This run uses the IHP SG13G2 PDK with a modified .lib file. The gates' delay, capacitance and power values were changed, so the results differ from those of the original IHP SG13G2. The other PDK files (.lef, .gds, wire RC) are unchanged.

===== src/rtl/mem_port_arbiter.sv =====
// Shares one data-memory port between the CPU MEM stage and an external loader; grant is combinational, ext read data is registered.
// Optional build macro MEM_ARB_RR_EN: round-robin plain contention (default: CPU wins plain contention).
module mem_port_arbiter #(
  parameter int BURST_MAX  = 8,
  parameter int STARVE_MAX = 16
) (
  input  logic        clk,
  input  logic        rst_n,
  input  logic        cpu_req,
  input  logic        cpu_we,
  input  logic [31:0] cpu_addr,
  input  logic [31:0] cpu_wdata,
  output logic [31:0] cpu_rdata,
  output logic        cpu_stall,
  input  logic        ext_req,
  input  logic        ext_we,
  input  logic        ext_lock,
  input  logic [31:0] ext_addr,
  input  logic [31:0] ext_wdata,
  output logic        ext_gnt,
  output logic [31:0] ext_rdata,
  output logic        ext_rvalid,
  output logic        mem_read,
  output logic        mem_write,
  output logic [31:0] mem_addr,
  output logic [31:0] mem_wdata,
  input  logic [31:0] mem_rdata
);

  typedef enum logic {OWN_CPU = 1'b0, OWN_EXT = 1'b1} owner_t;

  localparam logic [4:0] BMAX   = BURST_MAX[4:0];
  localparam logic [4:0] SMAX   = STARVE_MAX[4:0];
  localparam logic [4:0] CNT_SAT = 5'd31;

  owner_t     last_owner;
  logic       last_lock;
  logic [4:0] burst_cnt;
  logic [4:0] starve_cnt;
  logic       cpu_gnt;
  logic       burst_cont;
  logic       starved;

  always_comb begin
    cpu_gnt    = 1'b0;
    ext_gnt    = 1'b0;
    burst_cont = (last_owner == OWN_EXT) && last_lock && (burst_cnt < BMAX);
    starved    = (starve_cnt >= SMAX);
    if (rst_n) begin
      if (cpu_req && ext_req) begin
        if (burst_cont || starved) begin
          ext_gnt = 1'b1;
        end else begin
`ifdef MEM_ARB_RR_EN
          if (last_owner == OWN_CPU) ext_gnt = 1'b1;
          else                       cpu_gnt = 1'b1;
`else
          cpu_gnt = 1'b1;
`endif
        end
      end else begin
        cpu_gnt = cpu_req;
        ext_gnt = ext_req;
      end
    end
  end

  // Grants are already forced low in reset, so every output below follows.
  always_comb begin
    mem_read  = 1'b0;
    mem_write = 1'b0;
    mem_addr  = 32'd0;
    mem_wdata = 32'd0;
    if (cpu_gnt) begin
      mem_read  = ~cpu_we;
      mem_write = cpu_we;
      mem_addr  = cpu_addr;
      mem_wdata = cpu_wdata;
    end else if (ext_gnt) begin
      mem_read  = ~ext_we;
      mem_write = ext_we;
      mem_addr  = ext_addr;
      mem_wdata = ext_wdata;
    end
  end

  assign cpu_stall = rst_n & cpu_req & ~cpu_gnt;
  assign cpu_rdata = (cpu_gnt && !cpu_we) ? mem_rdata : 32'd0;

  always_ff @(posedge clk or negedge rst_n) begin
    if (!rst_n) begin
      last_owner <= OWN_CPU;
      last_lock  <= 1'b0;
      burst_cnt  <= 5'd0;
      starve_cnt <= 5'd0;
      ext_rvalid <= 1'b0;
      ext_rdata  <= 32'd0;
    end else begin
      if (cpu_gnt) begin
        last_owner <= OWN_CPU;
        last_lock  <= 1'b0;
      end else if (ext_gnt) begin
        last_owner <= OWN_EXT;
        last_lock  <= ext_lock;
      end

      if (ext_gnt && ext_lock)
        burst_cnt <= (burst_cnt == CNT_SAT) ? CNT_SAT : burst_cnt + 5'd1;
      else
        burst_cnt <= 5'd0;

      if (ext_req && !ext_gnt)
        starve_cnt <= (starve_cnt == CNT_SAT) ? CNT_SAT : starve_cnt + 5'd1;
      else
        starve_cnt <= 5'd0;

      ext_rvalid <= ext_gnt & ~ext_we;
      if (ext_gnt && !ext_we)
        ext_rdata <= mem_rdata;
    end
  end

endmodule


===== config.mk =====
export PLATFORM = ihp-sg13g2
export DESIGN_NAME = mem_port_arbiter
export DESIGN_NICKNAME = d
export VERILOG_FILES = /design/src/rtl/mem_port_arbiter.sv
export SDC_FILE = /design/constraint.sdc
export NUM_CORES = 1
export LEC_CHECK = 0
export ABC_AREA = 1
export BUFFER_PORTS_ARGS = -buffer_cell sg13g2_buf_4
export CAP_MARGIN = 10
export CORE_ASPECT_RATIO = 0.75
export CORE_UTILIZATION = 42
export DETAILED_ROUTE_END_ITERATION = 6
export GPL_TIMING_DRIVEN = 0
export LIB_FILES = /design/modified/sg13g2_stdcell_typ_1p20V_25C.lib
export PLACE_DENSITY = 0.83
export SYNTH_ARGS = -nofsm -noshare
export SYNTH_HDL_FRONTEND = slang
export SYNTH_SLANG_ARGS = --single-unit

===== constraint.sdc =====
create_clock -name clk -period 1.8 [get_ports clk]
set_input_delay 0.18 -clock clk [delete_from_list [all_inputs] [get_ports clk]]
set_output_delay 0.18 -clock clk [all_outputs]
set_load 0.01 [all_outputs]

===== ihp-sg13g2_excerpts/config.mk =====
# Some lines of ihp-sg13g2/config.mk
# A value set with ?= is a default, which the design's own settings replace.
export DONT_USE_CELLS += \
sg13g2_lgcp_1 \
sg13g2_sighold \
sg13g2_slgcp_1 \
sg13g2_dfrbp_2
export CORE_MARGIN ?= 17.5
export PLACE_DENSITY ?= 0.65
export MIN_ROUTING_LAYER    ?= Metal2
export MAX_ROUTING_LAYER    ?= Metal5

===== ihp-sg13g2_excerpts/tech.lef =====
# Some lines of ihp-sg13g2/lef/sg13g2_tech.lef
LAYER Metal1
  TYPE ROUTING ;
  DIRECTION HORIZONTAL ;
  PITCH 0.42 ;
  WIDTH 0.16 ;
END Metal1
LAYER Metal2
  TYPE ROUTING ;
  DIRECTION VERTICAL ;
  PITCH 0.48 ;
  WIDTH 0.20 ;
END Metal2
LAYER Metal3
  TYPE ROUTING ;
  DIRECTION HORIZONTAL ;
  PITCH 0.42 ;
  WIDTH 0.20 ;
END Metal3
LAYER Metal4
  TYPE ROUTING ;
  DIRECTION VERTICAL ;
  PITCH 0.48 ;
  WIDTH 0.20 ;
END Metal4
LAYER Metal5
  TYPE ROUTING ;
  DIRECTION HORIZONTAL ;
  PITCH 0.42 ;
  WIDTH 0.20 ;
END Metal5
# Some lines of ihp-sg13g2/lef/sg13g2_stdcell.lef
SITE CoreSite
  CLASS CORE ;
  SIZE 0.48 BY 3.78 ;
END CoreSite

===== ihp-sg13g2_excerpts/setRC.tcl =====
# Some lines of ihp-sg13g2/setRC.tcl
# kohm/um and pF/um, for estimates until the routed wires are extracted.
set_layer_rc -layer Metal2 -resistance 2.53519E-03 -capacitance 1.69121E-04
set_layer_rc -layer Metal3 -resistance 1.54329E-03 -capacitance 1.82832E-04
set_layer_rc -layer Metal4 -resistance 6.31424E-04 -capacitance 1.66454E-04
set_layer_rc -layer Metal5 -resistance 6.84051E-04 -capacitance 8.57431E-05
set_wire_rc -signal -resistance 2.07259E-03 -capacitance 1.73072E-04
set_wire_rc -clock -resistance 2.48603E-03 -capacitance 1.44812E-04

===== ihp-sg13g2_excerpts/modified/cells.lib =====
/* Modified .lib (not the original IHP SG13G2 values) */
/* Excerpt of the modified library that the flow read. Cells: for some kinds of gate, the type with
   the most instances after synthesis of run 1. It also covers part of the worst setup path after
   layout of run 1. Some of that path's arcs have their delay table, with only the index points near
   the path's slews and loads. Further tables are examples, with their first few index points only.
   Other cells, attributes and tables are omitted. */
/* /design/modified/sg13g2_stdcell_typ_1p20V_25C.lib (modified) */
library (sg13g2_stdcell_typ_1p20V_25C) {
  delay_model : table_lookup;
  capacitive_load_unit (1,pf);
  leakage_power_unit : "1pW";
  time_unit : "1ns";
  voltage_unit : "1V";
  input_threshold_pct_fall : 50;
  input_threshold_pct_rise : 50;
  nom_voltage : 1.2;
  output_threshold_pct_fall : 50;
  output_threshold_pct_rise : 50;
  slew_lower_threshold_pct_fall : 20;
  slew_lower_threshold_pct_rise : 20;
  slew_upper_threshold_pct_fall : 80;
  slew_upper_threshold_pct_rise : 80;
  power_lut_template (POWER_7x7ds1) {
    variable_1 : input_transition_time;
    variable_2 : total_output_net_capacitance;
  }
  lu_table_template (TIMING_DELAY_7x7ds1) {
    variable_1 : input_net_transition;
    variable_2 : total_output_net_capacitance;
  }
  power_lut_template (passive_POWER_7x1ds1) {
    variable_1 : input_transition_time;
  }
  cell (sg13g2_a21oi_1) {
    area : 9.072;
    cell_leakage_power : 85.8578;
    pin (Y) {
      direction : "output";
      function : "!((A1*A2)+B1)";
      timing () {
        related_pin : "A1";
        timing_sense : negative_unate;
        timing_type : combinational;
        cell_rise (TIMING_DELAY_7x7ds1) {
          index_1 ("0.0186, 0.0966");
          index_2 ("0.001, 0.0234, 0.039");
          values ( \
            "0.0863148, 0.328814, 0.494474", \
            "0.133672, 0.388538, 0.554979" \
          );
        }
      }
    }
    pin (A1) {
      direction : "input";
      capacitance : 0.00304406;
    }
    pin (A2) {
      direction : "input";
      capacitance : 0.00307998;
    }
    pin (B1) {
      direction : "input";
      capacitance : 0.00290707;
    }
  }
  cell (sg13g2_and2_1) {
    area : 9.072;
    cell_leakage_power : 166.508;
    pin (X) {
      direction : "output";
      function : "(A*B)";
      timing () {
        related_pin : "A";
        timing_sense : positive_unate;
        timing_type : combinational;
        cell_rise (TIMING_DELAY_7x7ds1) {
          index_1 ("0.0186, 0.0966, 0.174");
          index_2 ("0.001, 0.0234, 0.039");
          values ( \
            "0.0709383, 0.144538, 0.1913", \
            "0.105381, 0.180022, 0.226703", \
            "0.127984, 0.203509, 0.250431" \
          );
        }
      }
    }
    pin (A) {
      direction : "input";
      capacitance : 0.00244086;
    }
    pin (B) {
      direction : "input";
      capacitance : 0.00243468;
    }
  }
  cell (sg13g2_buf_2) {
    area : 9.072;
    cell_leakage_power : 201.515;
    pin (X) {
      direction : "output";
      function : "A";
    }
    pin (A) {
      direction : "input";
      capacitance : 0.0031955;
    }
  }
  cell (sg13g2_buf_8) {
    area : 23.5872;
    pin (X) {
      direction : "output";
      function : "A";
      timing () {
        related_pin : "A";
        timing_sense : positive_unate;
        timing_type : combinational;
        cell_rise (TIMING_DELAY_7x7ds1) {
          index_1 ("0.0186, 0.0966, 0.174");
          index_2 ("0.001, 0.1872, 0.312");
          values ( \
            "0.0620161, 0.142869, 0.191562", \
            "0.103983, 0.186141, 0.234668", \
            "0.131286, 0.215624, 0.264047" \
          );
        }
      }
    }
    pin (A) {
      direction : "input";
      capacitance : 0.0104503;
    }
  }
  cell (sg13g2_dfrbpq_1) {
    area : 48.9888;
    cell_leakage_power : 566.673;
    pin (Q) {
      direction : "output";
      function : "IQ";
    }
    pin (CLK) {
      direction : "input";
      capacitance : 0.00252041;
      internal_power () {
        rise_power (passive_POWER_7x1ds1) {
          index_1 ("0.0186, 0.0966");
          values ( \
            "0.00784323, 0.00756895" \
          );
        }
      }
    }
    pin (D) {
      direction : "input";
      capacitance : 0.00129185;
    }
    pin (RESET_B) {
      direction : "input";
      capacitance : 0.00462886;
    }
    ff (IQ,IQN) {
      clear : "RESET_B'";
      clocked_on : "CLK";
      next_state : "D";
    }
  }
  cell (sg13g2_dfrbpq_2) {
    area : 50.8032;
    pin (Q) {
      direction : "output";
      function : "IQ";
      timing () {
        related_pin : "CLK";
        timing_sense : non_unate;
        timing_type : rising_edge;
        cell_fall (TIMING_DELAY_7x7ds1) {
          index_1 ("0.0186, 0.0966");
          index_2 ("0.001, 0.0468");
          values ( \
            "0.240186, 0.330003", \
            "0.294297, 0.384011" \
          );
        }
      }
    }
    pin (CLK) {
      direction : "input";
      capacitance : 0.00252894;
    }
    pin (D) {
      direction : "input";
      capacitance : 0.00129518;
    }
    pin (RESET_B) {
      direction : "input";
      capacitance : 0.00466896;
    }
    ff (IQ,IQN) {
      clear : "RESET_B'";
      clocked_on : "CLK";
      next_state : "D";
    }
  }
  cell (sg13g2_inv_1) {
    area : 5.4432;
    cell_leakage_power : 63.0032;
    pin (Y) {
      direction : "output";
      function : "!(A)";
    }
    pin (A) {
      direction : "input";
      capacitance : 0.00301082;
    }
  }
  cell (sg13g2_inv_2) {
    area : 7.2576;
    pin (Y) {
      direction : "output";
      function : "!(A)";
      timing () {
        related_pin : "A";
        timing_sense : negative_unate;
        timing_type : combinational;
        cell_fall (TIMING_DELAY_7x7ds1) {
          index_1 ("0.0186, 0.0966");
          index_2 ("0.001, 0.0468");
          values ( \
            "0.0276845, 0.114667", \
            "0.054749, 0.187598" \
          );
        }
      }
    }
    pin (A) {
      direction : "input";
      capacitance : 0.00595862;
    }
  }
  cell (sg13g2_nand2_1) {
    area : 7.2576;
    cell_leakage_power : 65.8089;
    pin (Y) {
      direction : "output";
      function : "!(A*B)";
      timing () {
        related_pin : "A";
        timing_sense : negative_unate;
        timing_type : combinational;
        cell_rise (TIMING_DELAY_7x7ds1) {
          index_1 ("0.0186, 0.0966, 0.174");
          index_2 ("0.001, 0.0234");
          values ( \
            "0.0272616, 0.104232", \
            "0.0524467, 0.155416", \
            "0.0650152, 0.19597" \
          );
        }
        cell_fall (TIMING_DELAY_7x7ds1) {
          index_1 ("0.0186, 0.0966");
          index_2 ("0.001, 0.0234");
          values ( \
            "0.0361792, 0.14897", \
            "0.0635174, 0.198719" \
          );
        }
      }
      internal_power () {
        related_pin : "B";
        rise_power (POWER_7x7ds1) {
          index_1 ("0.0186, 0.0966, 0.174");
          index_2 ("0.001, 0.0234, 0.039");
          values ( \
            "0.0013427, 0.00144426, 0.00142727", \
            "0.0012377, 0.00135056, 0.00135414", \
            "0.00131778, 0.00130811, 0.00133365" \
          );
        }
      }
    }
    pin (A) {
      direction : "input";
      capacitance : 0.00349198;
    }
    pin (B) {
      direction : "input";
      capacitance : 0.00360353;
    }
  }
  cell (sg13g2_nor2_1) {
    area : 7.2576;
    cell_leakage_power : 53.071;
    pin (Y) {
      direction : "output";
      function : "!(A+B)";
      internal_power () {
        related_pin : "B";
        rise_power (POWER_7x7ds1) {
          index_1 ("0.0186, 0.0966");
          index_2 ("0.001, 0.0234, 0.039");
          values ( \
            "0.00234026, 0.00277798, 0.00278061", \
            "0.00225287, 0.00251261, 0.00254983" \
          );
        }
      }
    }
    pin (A) {
      direction : "input";
      capacitance : 0.00340556;
    }
    pin (B) {
      direction : "input";
      capacitance : 0.00326935;
    }
  }
  cell (sg13g2_nor3_2) {
    area : 16.3296;
    pin (Y) {
      direction : "output";
      function : "!(A+B+C)";
      timing () {
        related_pin : "A";
        timing_sense : negative_unate;
        timing_type : combinational;
        cell_rise (TIMING_DELAY_7x7ds1) {
          index_1 ("0.0186, 0.0966");
          index_2 ("0.001, 0.0468, 0.078");
          values ( \
            "0.0705186, 0.277258, 0.415947", \
            "0.0958393, 0.30489, 0.444081" \
          );
        }
      }
    }
    pin (A) {
      direction : "input";
      capacitance : 0.00645085;
    }
    pin (B) {
      direction : "input";
      capacitance : 0.00644202;
    }
    pin (C) {
      direction : "input";
      capacitance : 0.00624047;
    }
  }
  cell (sg13g2_o21ai_1) {
    area : 9.072;
    cell_leakage_power : 143.103;
    pin (Y) {
      direction : "output";
      function : "!((A1+A2)*B1)";
      timing () {
        related_pin : "A1";
        timing_sense : negative_unate;
        timing_type : combinational;
        cell_rise (TIMING_DELAY_7x7ds1) {
          index_1 ("0.0186, 0.0966");
          index_2 ("0.001, 0.0234, 0.039");
          values ( \
            "0.120315, 0.402529, 0.595771", \
            "0.171627, 0.460858, 0.65461" \
          );
        }
      }
    }
    pin (A1) {
      direction : "input";
      capacitance : 0.00340527;
    }
    pin (A2) {
      direction : "input";
      capacitance : 0.00337401;
    }
    pin (B1) {
      direction : "input";
      capacitance : 0.00324173;
    }
  }
  cell (sg13g2_xnor2_1) {
    area : 14.5152;
    cell_leakage_power : 243.459;
    pin (Y) {
      direction : "output";
      function : "!(A^B)";
      timing () {
        related_pin : "A";
        timing_sense : non_unate;
        timing_type : combinational;
        cell_rise (TIMING_DELAY_7x7ds1) {
          index_1 ("0.0186, 0.0966, 0.174");
          index_2 ("0.001, 0.0234");
          values ( \
            "0.0772425, 0.264709", \
            "0.116352, 0.310388", \
            "0.140647, 0.349841" \
          );
        }
      }
    }
    pin (A) {
      direction : "input";
      capacitance : 0.00477852;
    }
    pin (B) {
      direction : "input";
      capacitance : 0.00432506;
    }
  }
}

# results with the modified .lib
# --- Word-level counts from Yosys, hierarchy flattened ---
# Index checks and enable logic that the tools add are counted.
op_classes:
  eq_ne: 2
  n_lt_le_gt_ge: 2
  mux: 23
  n_reduce_logical: 12
  addsub: 2
  n_bitwise: 6
op_table:
  columns: ["operator", "count"]
  rows:
  - ["32-bit 2-to-1 mux", 5]
  - ["5-bit 2-to-1 mux", 4]
  - ["1-bit 2-to-1 mux", 14]
  - ["5-bit by 1-bit adder with 5-bit output (second input constant)", 2]
  - ["5-bit == test (second input constant)", 2]
  - ["1-bit logical AND", 7]
  - ["5-bit >= comparator (second input constant)", 1]
  - ["5-bit by 4-bit less-than comparator with 1-bit output (second input constant)", 1]
  - ["1-bit bitwise AND", 3]
  - ["1-bit zero test", 3]
  - ["1-bit NOT", 3]
  - ["2-bit nonzero test", 1]
  - ["1-bit logical OR", 1]
word_totals:
  output_inout_bits: 133
  word_cells: 53
  ff_bits: 45
  in_bits: 167

# --- Depth between registers and ports, before layout ---
# Gate-level depths: netlist of run 1.
depth:
  depth_word: 9
  mapped_depth: 10
  mapped_depth_nobuf: 8

# --- Worst setup path after synthesis of run 1 ---
# No wires, ideal clock.
synth_timing:
  path_type: "register to output"
  from: "register burst_cnt[4]"
  to: "output mem_addr[0]"
  required_ns: 1.620
  path_buffers: 3
  path_stages_with_launch: 11
  slack_ns: 0.489
  arrival_time_ns: 1.131
  cell_sequence: "dfrbpq_1 nor2_2 inv_2 nor2_2 nor3_2 nor3_2 buf_2 buf_4 buf_2 nand2_1 nand2_1"
synth_between:
  elab_chain_len: 8
  elab_cells_between_ends: 11
  classes_between: "1 x order compare; 8 x mux; 2 x reduce/logical"
synth_rtl:
  columns: ["element", "line_no", "text"]
  rows:
  - ["start, declared", "38", "logic [4:0] burst_cnt;"]
  - ["start signal, assigned", "108", "burst_cnt <= (burst_cnt == CNT_SAT) ? CNT_SAT : burst_cnt + 5'd1;"]
  - ["5-bit by 4-bit less-than comparator with 1-bit output (*)", "47", "burst_cont = (last_owner == OWN_EXT) && last_lock && (burst_cnt < BMAX);"]
  - ["1-bit logical AND (*)", "47", null]
  - ["1-bit logical OR (*)", "51", "if (burst_cont || starved) begin"]
  - ["1-bit 2-to-1 mux", "51", null]
  - ["1-bit 2-to-1 mux", "50", "if (cpu_req && ext_req) begin"]
  - ["1-bit 2-to-1 mux", "49", "if (rst_n) begin"]
  - ["32-bit 2-to-1 mux", "79", "end else if (ext_gnt) begin"]
  - ["32-bit 2-to-1 mux (*)", "74", "if (cpu_gnt) begin"]
  - ["end, declared", "25", "output logic [31:0] mem_addr,"]
# Every way passes the cells marked *; elsewhere a longest branch is shown, timed or not.

# --- Final worst setup path of run 1 ---
layout_timing:
  from: "register burst_cnt[4]"
  to: "output mem_wdata[9]"
layout_between:
  elab_chain_len: 8
  elab_cells_between_ends: 11
  classes_between: "1 x order compare; 8 x mux; 2 x reduce/logical"
layout_rtl:
  columns: ["element", "line_no", "text"]
  rows:
  - ["5-bit by 4-bit less-than comparator with 1-bit output (*)", "47", null]
  - ["1-bit logical AND (*)", "47", null]
  - ["1-bit logical OR (*)", "51", null]
  - ["1-bit 2-to-1 mux", "51", null]
  - ["1-bit 2-to-1 mux", "50", null]
  - ["1-bit 2-to-1 mux", "49", null]
  - ["32-bit 2-to-1 mux", "79", null]
  - ["32-bit 2-to-1 mux (*)", "74", null]
  - ["end, declared", "26", "output logic [31:0] mem_wdata,"]
# Marks and branches as above.

# --- Use of the excerpt's cells after synthesis of run 1 ---
synth_cells_by_type:
  columns: ["cell_type", "count", "total_area_um2"]
  rows:
  - ["nand2_1", 207, 1502.3]
  - ["nor2_1", 51, 370.1]
  - ["dfrbpq_1", 45, 2204.5]
  - ["inv_1", 38, 206.8]
  - ["buf_2", 15, 136.1]
  - ["buf_8", 3, 70.8]
  - ["nor3_2", 2, 32.7]
  - ["xnor2_1", 2, 29.0]
  - ["and2_1", 2, 18.1]
  - ["o21ai_1", 2, 18.1]
  - ["a21oi_1", 1, 9.1]
  - ["inv_2", 1, 7.3]
  - ["other types (9)", 119, 1251.9]
  - ["total", 488, 5856.9]

# --- Worst setup path after layout of run 1, arc by arc ---
# Extracted parasitics: loads include the wires, and delays are computed at the effective capacitance, not at the whole load.
layout_launch:
  path_type: "register to output"
  launch_clock_arrival_ns: 0.2587
layout_arcs:
  columns: ["cell_type", "pins", "edge_in_out", "wire_delay_in_ns", "in_slew_ns", "fanout", "output_load_pF", "cell_delay_ns", "out_arrival_ns"]
  rows:
  - ["dfrbpq_2", "CLK to Q", "rise to fall", 0.0000, 0.0485, 2, 0.0124, 0.2832, 0.5418]
  - ["nor2_2", "A to Y", "fall to rise", 0.0002, 0.0465, 1, 0.0079, 0.0697, 0.6117]
  - ["inv_2", "A to Y", "rise to fall", 0.0001, 0.0529, 1, 0.0086, 0.0574, 0.6692]
  - ["nor2_2", "A to Y", "fall to rise", 0.0001, 0.0389, 2, 0.0234, 0.1152, 0.7845]
  - ["nor3_2", "B to Y", "rise to fall", 0.0005, 0.1157, 3, 0.0219, 0.0930, 0.8780]
  - ["nor3_2", "A to Y", "fall to rise", 0.0005, 0.0819, 1, 0.0136, 0.1483, 1.0268]
  - ["buf_8", "A to X", "rise to rise", 0.0003, 0.1316, 4, 0.0498, 0.1379, 1.1650]
  - ["buf_4", "A to X", "rise to rise", 0.0003, 0.0456, 2, 0.0284, 0.1195, 1.2848]
  - ["buf_8", "A to X", "rise to rise", 0.0004, 0.0494, 3, 0.0244, 0.0888, 1.3740]
  - ["buf_8", "A to X", "rise to rise", 0.0001, 0.0294, 8, 0.0626, 0.0940, 1.4681]
  - ["nand2_1", "A to Y", "rise to fall", 0.0017, 0.0479, 1, 0.0071, 0.0794, 1.5492]
  - ["nand2_1", "A to Y", "fall to rise", 0.0001, 0.0660, 1, 0.0090, 0.0757, 1.6249]
  - ["buf_4", "A to X", "rise to rise", 0.0001, 0.0643, 1, 0.0205, 0.1235, 1.7486]
layout_path_end:
  arrival_time_ns: 1.7490
  required_ns: 1.6200
  slack_ns: -0.1290

# results with the modified .lib
==> results_dict.tcl, run 1 <==
set metrics [dict create \
    postRouteAntennaNets 0 \
    fp-row-count 26 \
    pwr-share-clk_pct 16.3 \
    startpoint "burst_cnt[4]" \
    slew_headroom_pct 86.7 \
    viasPerCell 5.57 \
    layout_common_cells "buf_4, nand2_1, nand2_2, nor2b_2, buf_8" \
    syn_avg_cell_area_sq_um 12.0 \
    crit_arrival_ps 1750 \
    grt.overflow.total 0 \
    synth-seq-area-share_pct 37.6 \
    clk_pin_slew_ps 50 \
    min_from "mem_rdata[1]" \
    core_sq_um 13400 \
    h-tree-depth 3 \
    cpPeakStageDelay_ps 280 \
    peakVddDrop_mv 4.25 \
    cts_root_buffer "buf_4" \
    start_util_pct 43.9 \
    clk_latency_ps 270 \
    synth_nets 655 \
    end_kind "primary output" \
    fp.dieH_um 137 \
    final_nets 1022 \
    leakage_nw 257 \
    tapCellCount 0 \
    reg2reg_from "burst_cnt[4]" \
    syn_inst 488 \
    p_sw_uw 778 \
    cp-start-kind "flip-flop" \
    grt_pass1_wl_um 35600 \
    maxSlewViolCount 0 \
    area_delta_synth_final_pct 109 \
    antenna_cells 0 \
    vias 4766 \
    finalCriticalPeriod_ps 1930 \
    clock_path_buffers 2 \
    synth_cell_types 21 \
    first_pass_iters 4 \
    finalCritPeriodShare_pct 107 \
    drc 0 \
    cp_common_cell "buf_8" \
    grt_pass1_vias 4505 \
    utilization_pct 91.7 \
    grt_usage_pct 13.8 \
    crit_chain "nor2_2, inv_2, nor2_2, nor3_2, nor3_2, buf_8, buf_4, buf_8, buf_8, nand2_1, nand2_1, buf_4" \
    fp.dieW_um 171 \
    grt_max_degree 9 \
    path_max_fanout 8 \
    drive_above_1_share_pct 61.3 \
    syn_area_sq_um 5860 \
    setup_viol 87 \
    crit_type "reg -> out" \
    required_ps 1620 \
    failed_checks "negative setup slack" \
    routed_wl_um 29100 \
    worst_path_max_delay_cell "dfrbpq_2" \
    setup_ws_ps -129 \
    power.share.sequential_pct 38.2 \
    routedWlPerCell_um 34.0 \
    max_freq_mhz 518 \
    outcome "complete, but fails checks" \
    combPwrFrac_pct 45.5 \
    dr.first_iter.drc_count 354 \
    cts_tree "done" \
    io_pins 300 \
    worst_pin_slew_ps 334 \
    skew_ps 10.8 \
    antenna_found_initial 0 \
    final_common_cell "buf_4" \
    rsz0062_at_grt "yes" \
    min_path_type "in -> reg" \
    dp_slack_ps -518 \
    dieArea_sq_um 23500 \
    synth_seq_cells 45 \
    hold_viol 0 \
    io_buffers 299 \
    maxCapViolCount 0 \
    swShare_pct 26.3 \
    p_int_mw 2.18 \
    clock-sinks 45 \
    dp_hpwl_um 21000 \
    power_density_nw_per_um2 241 \
    drv_fanout 0 \
    cts_made_buffers 9 \
    gp_congestion 0.680 \
    ys.warnings.count 1 \
]
-- logic make-up (layout without fill, tap and decap cells) --
kind of cell	count (synthesis)	after routing	share of synthesized area, %
buffers and inverters	64	432	8.18
DFF	45	45	37.6
and+or+nand+nor	374	374	53.2
xor gates and xnor gates	2	2	0.496
AOI/OAI and AO/OA	3	3	0.465
-- worst paths after layout --
kind / cells after the start / end / slack, ps
worst max-delay path: 12 / mem_wdata[9] / -130
min in group asynchronous: 3 / ext_rdata[0] / 520
max in group asynchronous: 4 / ext_rdata[18] / 850
worst min register to register: 2 / last_owner / 450
worst min-delay path: 3 / ext_rdata[1] / 130
worst max register to register: 12 / ext_rdata[12] / 10
-- timing repair --
item | CTS | global route
pin swaps | 3 | 7
hold buffers | 0 | 0
setup buffers | 12 | 15
resized for setup | 81 | 148
endpoints found under the setup margin | 119 | 89
-- critical path: cells and delay by family, from the launching register on --
kind	cells	cell delay [ps]
flip-flops	1	280
buffers and inverters	6	620
AND/OR/NAND/NOR	6	590
-- state kept, by name, summed over array words and instances (netlist names) --
name,cells
ext_rdata,32
burst_cnt,5
starve_cnt,5
ext_rvalid,1
last_lock,1
last_owner,1
-- layout make-up --
cell class / count / area [sq um]
Multi-Input combinational cell: 379 / 3530
Inverter: 39 / 216
Clock buffer: 12 / 152
Buffer: 24 / 653
Sequential cell: 45 / 2210
Timing Repair Buffer: 357 / 5490
Fill cell: 339 / 1100
-- cell usage after synthesis --
library cell / instances / share of area [%]
buf_2: 15 / 2.3
nor2b_2: 29 / 6.3
nor2_2: 31 / 5.8
nand2_1: 207 / 26
nor2b_1: 43 / 6.7
buf_8: 3 / 1.2
o21ai_1: 2 / 0.31
nor4_2: 1 / 0.37
buf_4: 1 / 0.25
nor3_1: 3 / 0.46
inv_2: 1 / 0.12
xnor2_1: 2 / 0.50
nor3_2: 2 / 0.56
dfrbpq_1: 45 / 38
nand2_2: 2 / 0.37
and2_1: 2 / 0.31
nand2b_1: 3 / 0.46
inv_1: 38 / 3.5
nor2_1: 51 / 6.3
buf_1: 6 / 0.74
a21oi_1: 1 / 0.15
-- power by group through the flow --
stage	registers, mW	logic (mW)	clock network, mW
2_1_floorplan	1.15	0.360	0
3_3_place_gp	1.13	1.06	0
3_5_place_dp	1.14	1.10	0
4_1_cts	1.12	1.18	0.483
5_1_grt	1.14	1.40	0.525
6_report	1.13	1.34	0.482
-- stage by stage --
step | instances | power, mW | hold slack [ps] | instance area, sq um | setup TNS, ps
floorplan | 488 | 1.51 | 315 | 5860 | 0
detailed placement | 818 | 2.23 | 397 | 10400 | -29540
global placement | 787 | 2.19 | 398 | 10200 | -687
CTS | 842 | 2.78 | 112 | 11200 | -167
finish | 856 | 2.95 | 128 | 12200 | -5350
global route | 856 | 3.06 | 109 | 12200 | -17180
-- routing by layer --
metal	GRT usage [%]	share of wire, %	routed length (um)	vias up
Metal3	22.9	42	12300	207
Metal5	0.138	0.31	91	-
Metal1	-	-	-	2202
Metal2	32.4	51	14900	2353
Metal4	0.488	6.0	1760	4
No activity file was read; power rests on OpenSTA's default activity.
==> inputs of run 2 (changes only) <==
CELL_PAD_IN_SITES_DETAIL_PLACEMENT = 1   (was not set)
CELL_PAD_IN_SITES_GLOBAL_PLACEMENT = 1   (was not set)
CORE_UTILIZATION = 30   (was 42)
PLACE_DENSITY = not set   (was 0.83)
PLACE_DENSITY_LB_ADDON = 0.1   (was not set)
clock period = 2.4 ns   (was 1.8 ns; I/O delays follow)
# results with the modified .lib
==> run 2 against run 1 <==
The flow now finishes without violations. Sequential cell count stayed put. Critical path type unchanged. Largest power group is now sequential cells. Final area is 13% lower. Via count is 16% lower. Core utilization is 35 points lower.
==> results_dict.tcl, run 2 (synthesized netlist as in run 1, its figures left out) <==
set metrics [dict create \
    drive_above_1_share_pct 48.1 \
    required_ps 2160 \
    finalCriticalPeriod_ps 2150 \
    top_register "ext_rdata" \
    tapCellCount 0 \
    setup_viol 0 \
    routed_wl_um 23700 \
    clk_latency_ps 210 \
    slew_headroom_pct 79.8 \
    dp_slack_ps -229 \
    fp.dieH_um 156 \
    worst_pin_slew_ps 507 \
    first_pass_iters 4 \
    h-tree-depth 3 \
    layout_common_cells "buf_4, nand2_1, nor2_1, dfrbpq_1, nor2b_1" \
    grt.overflow.total 0 \
    final_nets 995 \
    skew_ps 2.43 \
    crit_arrival_ps 1910 \
    fillers 1370 \
    worst_path_max_delay_cell "dfrbpq_1" \
    crit_chain "nor2_2, inv_2, nor2_2, nor2_1, nor2_1, nor2_1, buf_2, buf_2, buf_2, buf_1, nand2_1, nand2_1, buf_4" \
    maxSlewViolCount 0 \
    grt_max_degree 9 \
    io_pins 300 \
    leakage_nw 417 \
    multi_input_area_sq_um 3170 \
    min_path_type "in -> reg" \
    drc 0 \
    power_density_nw_per_um2 209 \
    io_buffers 299 \
    place_area_sq_um 10400 \
    max_freq_mhz 466 \
    end_kind "primary output" \
    final_cell_area_sq_um 10700 \
    instances_no_fill 829 \
    outcome "finished clean" \
    fp-row-count 31 \
    viasPerCell 4.85 \
    cts_root_buffer "buf_8" \
    crit_type "reg -> out" \
    maxCapViolCount 0 \
    final.setup.tns_ps 0 \
    final_common_cell "buf_4" \
    start_util_pct 31.1 \
    dp_hpwl_um 21300 \
    gp_congestion 0.633 \
    fp.dieW_um 196 \
    postRouteAntennaNets 0 \
    cp-start-kind "flip-flop" \
    hold_viol 0 \
    dr.first_iter.drc_count 148 \
    hold_ws_ps 242 \
    clock-sinks 45 \
    utilization_pct 56.6 \
    area_delta_synth_final_pct 82.1 \
    grt_usage_pct 10.3 \
    largestRegisters "ext_rdata: 32 flops, burst_cnt: 5 flops, starve_cnt: 5 flops" \
    core_sq_um 18800 \
    finalCritPeriodShare_pct 89.4 \
    cpPeakStageDelay_ps 320 \
    fin_total_pwr_mw 2.22 \
    cts_tree "done" \
    rsz0062_at_grt "no" \
    cts_made_buffers 9 \
    postCtsSetupRepairBufs 0 \
    path_max_fanout 8 \
    clock_path_buffers 2 \
    routedWlPerCell_um 28.6 \
    dieArea_sq_um 30600 \
    grt_pass1_vias 4384 \
    vias 4019 \
    grt_pass1_wl_um 34800 \
    clk_pin_slew_ps 30 \
    setup_ws_ps 254 \
    largest_reg_flops 32 \
    antenna_cells 0 \
    placed_cells 818 \
    drv_fanout 0 \
    peakVddDrop_mv 3.05 \
    antenna_found_initial 0 \
    ff_latch_area_sq_um 2200 \
]
==> run 2: changes by cell type in the layout (fill, tap and decap cells not counted), moves of 2 or more <==
cell / previous run / this run
buf_1: 35 / 33
buf_16: 14 / 0
buf_2: 8 / 20
buf_4: 286 / 301
buf_8: 50 / 12
dfrbpq_1: 43 / 45
dfrbpq_2: 2 / 0
nand2_1: 139 / 207
nand2_2: 70 / 2
nor2_1: 47 / 51
nor2_2: 35 / 31
nor2b_1: 17 / 43
nor2b_2: 55 / 29
==> run 2: critical path, delay by kind of cell, from the launching register on <==
family / cells / cell delay (ps)
simple gates: 7 / 590
buf+inv: 6 / 790
flops: 1 / 320
==> run 2: timing repair <==
action	CTS	global route
endpoints found under the setup margin	25	25
resized for setup	3	4
hold buffers	0	0
pin swaps	0	0
==> run 2: path summary, 6_finish.rpt <==
| check | from | end | slack (ps) | cells past startpoint |
|---|---|---|---|---|
| worst max-delay path | burst_cnt[4] | mem_addr[9] | 250 | 13 |
| worst min-delay path | mem_rdata[1] | ext_rdata[1] | 240 | 3 |
| worst max register to register | burst_cnt[4] | ext_rdata[11] | 570 | 9 |
| worst min register to register | last_owner | last_owner | 430 | 2 |
| max in group asynchronous | rst_n | ext_rdata[23] | 1260 | 4 |
| min in group asynchronous | rst_n | starve_cnt[0] | 310 | 1 |
==> run 2: area by class of cell <==
class / instances / area share (%)
multi-input combinational: 379 / 29.8
buffer: 25 / 2.48
timing repair buffer: 329 / 42.9
inverter: 39 / 2.01
sequential: 45 / 20.7
clock buffer: 12 / 2.19
==> run 2: routing by layer <==
layer   global-route usage (%)  wire length, um  part of all wire (%)
Metal3                    14.9             9560                    40
Metal4                       0              319                   1.3
Metal5                       0                0                     0
Metal2                    28.0            13900                    58
==> run 2: report_power, final <==
part	internal [mW]	switching, mW
Combinational	0.531	0.291
Sequential	0.803	0.0419
Clock	0.355	0.201
Total	1.69	0.534
==> inputs of run 3 (changes only) <==
CORE_MARGIN = 18   (was not set)
CORE_UTILIZATION = 31   (was 30)
CTS_BUF_LIST = sg13g2_buf_2   (was not set)
# results with the modified .lib
==> run 3 against run 2 <==
Register-to-register slack hardly changed. Global-route usage grew 0.091 points. Non-clock buffer count is 2 higher. Power is 13% lower. Largest cell class unchanged. Worst hold slack got worse by 99 ps.
==> results_dict.tcl, run 3 (synthesized netlist as in run 1, its figures left out) <==
set metrics [dict create \
    outcome "finished clean" \
    fin_total_pwr_mw 1.92 \
    path_max_fanout 8 \
    io_pins 300 \
    combPwrFrac_pct 43.0 \
    hold_ws_ps 143 \
    start_util_pct 31.6 \
    cts_root_buffer "buf_2" \
    crit_family "buffers and inverters" \
    final_cell_area_sq_um 10600 \
    peakVddDrop_mv 5.93 \
    maxCapViolCount 0 \
    viasPerCell 4.76 \
    final_nets 997 \
    cpPeakStageDelay_ps 320 \
    grt.overflow.total 0 \
    p_sw_uw 501 \
    crit_chain "nor2_2, inv_2, nor2_2, nor3_2, nor3_2, buf_4, buf_4, buf_2, buf_2, buf_4, nand2_1, nand2_1, buf_4" \
    antenna_cells 0 \
    drv_fanout 0 \
    finalCriticalPeriod_ps 2190 \
    area_delta_synth_final_pct 80.5 \
    reg2reg_to "ext_rdata[9]" \
    worst_pin_slew_ps 515 \
    clock-sinks 45 \
    fp-row-count 31 \
    final_common_cell "buf_4" \
    pwr-share-clk_pct 13.4 \
    routedWlPerCell_um 28.6 \
    power.share.sequential_pct 43.6 \
    ff2ff_path_depth 9 \
    largestRegisters "ext_rdata: 32 flops, burst_cnt: 5 flops, starve_cnt: 5 flops" \
    setup_viol 0 \
    dieArea_sq_um 30200 \
    clk_pin_slew_ps 70 \
    crit_type "reg -> out" \
    dr.first_iter.drc_count 120 \
    grt_pass1_vias 4322 \
    clk_latency_ps 310 \
    end_kind "primary output" \
    skew_ps 9.04 \
    rrSetupSlack_ps 560 \
    antenna_found_initial 0 \
    dp_hpwl_um 21400 \
    required_ps 2160 \
    drive_above_1_share_pct 48.6 \
    fp.dieH_um 155 \
    maxSlewViolCount 0 \
    core_sq_um 18600 \
    cp-start-kind "flip-flop" \
    grt_usage_pct 10.4 \
    hold_viol 0 \
    tapCellCount 0 \
    cp_num_buf_inv 7 \
    grt_pass1_wl_um 34500 \
    cp_common_cell "buf_4" \
    fp.dieW_um 195 \
    p_int_mw 1.42 \
    leakage_nw 403 \
    hold_buffers 0 \
    worst_path_max_delay_cell "dfrbpq_2" \
    max_freq_mhz 457 \
    cts_resized 6 \
    startpoint "burst_cnt[4]" \
    reg2reg_from "burst_cnt[4]" \
    largest_reg_flops 32 \
    grt_max_degree 9 \
    layout_common_cells "buf_4, nand2_1, nor2_1, nor2b_1, dfrbpq_1" \
    cp.depth 13 \
    routed_wl_um 23700 \
    power_density_nw_per_um2 182 \
    vias 3953 \
    drc 0 \
    place_area_sq_um 10400 \
    finalCritPeriodShare_pct 91.1 \
    cts_made_buffers 9 \
    clock_path_buffers 2 \
    postCtsSetupRepairBufs 0 \
    postRouteAntennaNets 0 \
    crit_arrival_ps 1950 \
    top_register "ext_rdata" \
    slew_headroom_pct 79.4 \
    h-tree-depth 3 \
    instances_no_fill 831 \
    rsz0062_at_grt "no" \
    gp_congestion 0.620 \
    placed_cells 819 \
    io_buffers 299 \
    swShare_pct 26.0 \
    setup.worst_path.end "mem_wdata[22]" \
    utilization_pct 56.9 \
    first_pass_iters 4 \
    min_path_type "in -> reg" \
    cts_tree "done" \
]
run 3: changes by cell type in the layout (fill, tap and decap cells not counted):
cell,before,now
buf_8,12,3
buf_4,301,304
inv_1,38,40
buf_2,20,28
buf_1,33,30
inv_2,1,2
dfrbpq_1,45,43
dfrbpq_2,0,2
run 3: worst reg2reg max path, stage delays in order, from the launching register on:
cell,delay [ps]
dfrbpq_2,320
nor2_2,70
inv_2,60
nor2_2,80
nor3_2,70
nor4_2,420
buf_8,210
buf_1,290
nor2b_2,90
nor2_2,70
run 3: layout make-up:
type                    instances  area [sq um]
fillers                      1365          7990
repair buffers                331          4600
multi-input cells             379          3170
flip-flops and latches         45          2210
plain buffers                  25           270
inverters                      39           216
clock buffers                   9          81.6
clock inverters                 3          16.3
run 3: worst min path at each step:
stage	startpoint	end	slack, ps	depth (start not counted)
after floorplan	mem_rdata[0]	ext_rdata[0]	370	2
after global placement	starve_cnt[3]	starve_cnt[3]	400	2
after detailed placement	starve_cnt[3]	starve_cnt[3]	440	2
after CTS	mem_rdata[0]	ext_rdata[0]	120	3
after global routing	mem_rdata[31]	ext_rdata[31]	80	3
final	mem_rdata[0]	ext_rdata[0]	140	3
run 3: metal layers:
layer   vias up  global-route usage [%]  wire (um)
Metal1     2143                       -          -
Metal2     1787                    28.2      14200
Metal3       23                    14.9       9340
Metal4        0                   0.256        204
Metal5        -                       0          0
run 3: stage by stage:
stage | TNS, ps | worst slack (ps)
after floorplan | 0 | 1030
after global placement | 0 | 386
after detailed placement | -2440 | -171
after CTS | 0 | 46.3
after global routing | 0 | 0.554
final | 0 | 213
run 3: power groups by stage:
stage	clock (mW)	sequential, mW	combinational [mW]
6_report	0.257	0.840	0.827
5_1_grt	0.293	0.848	0.887
4_1_cts	0.266	0.840	0.838
3_5_place_dp	0	0.853	0.832
3_3_place_gp	0	0.847	0.796
2_1_floorplan	0	0.862	0.270
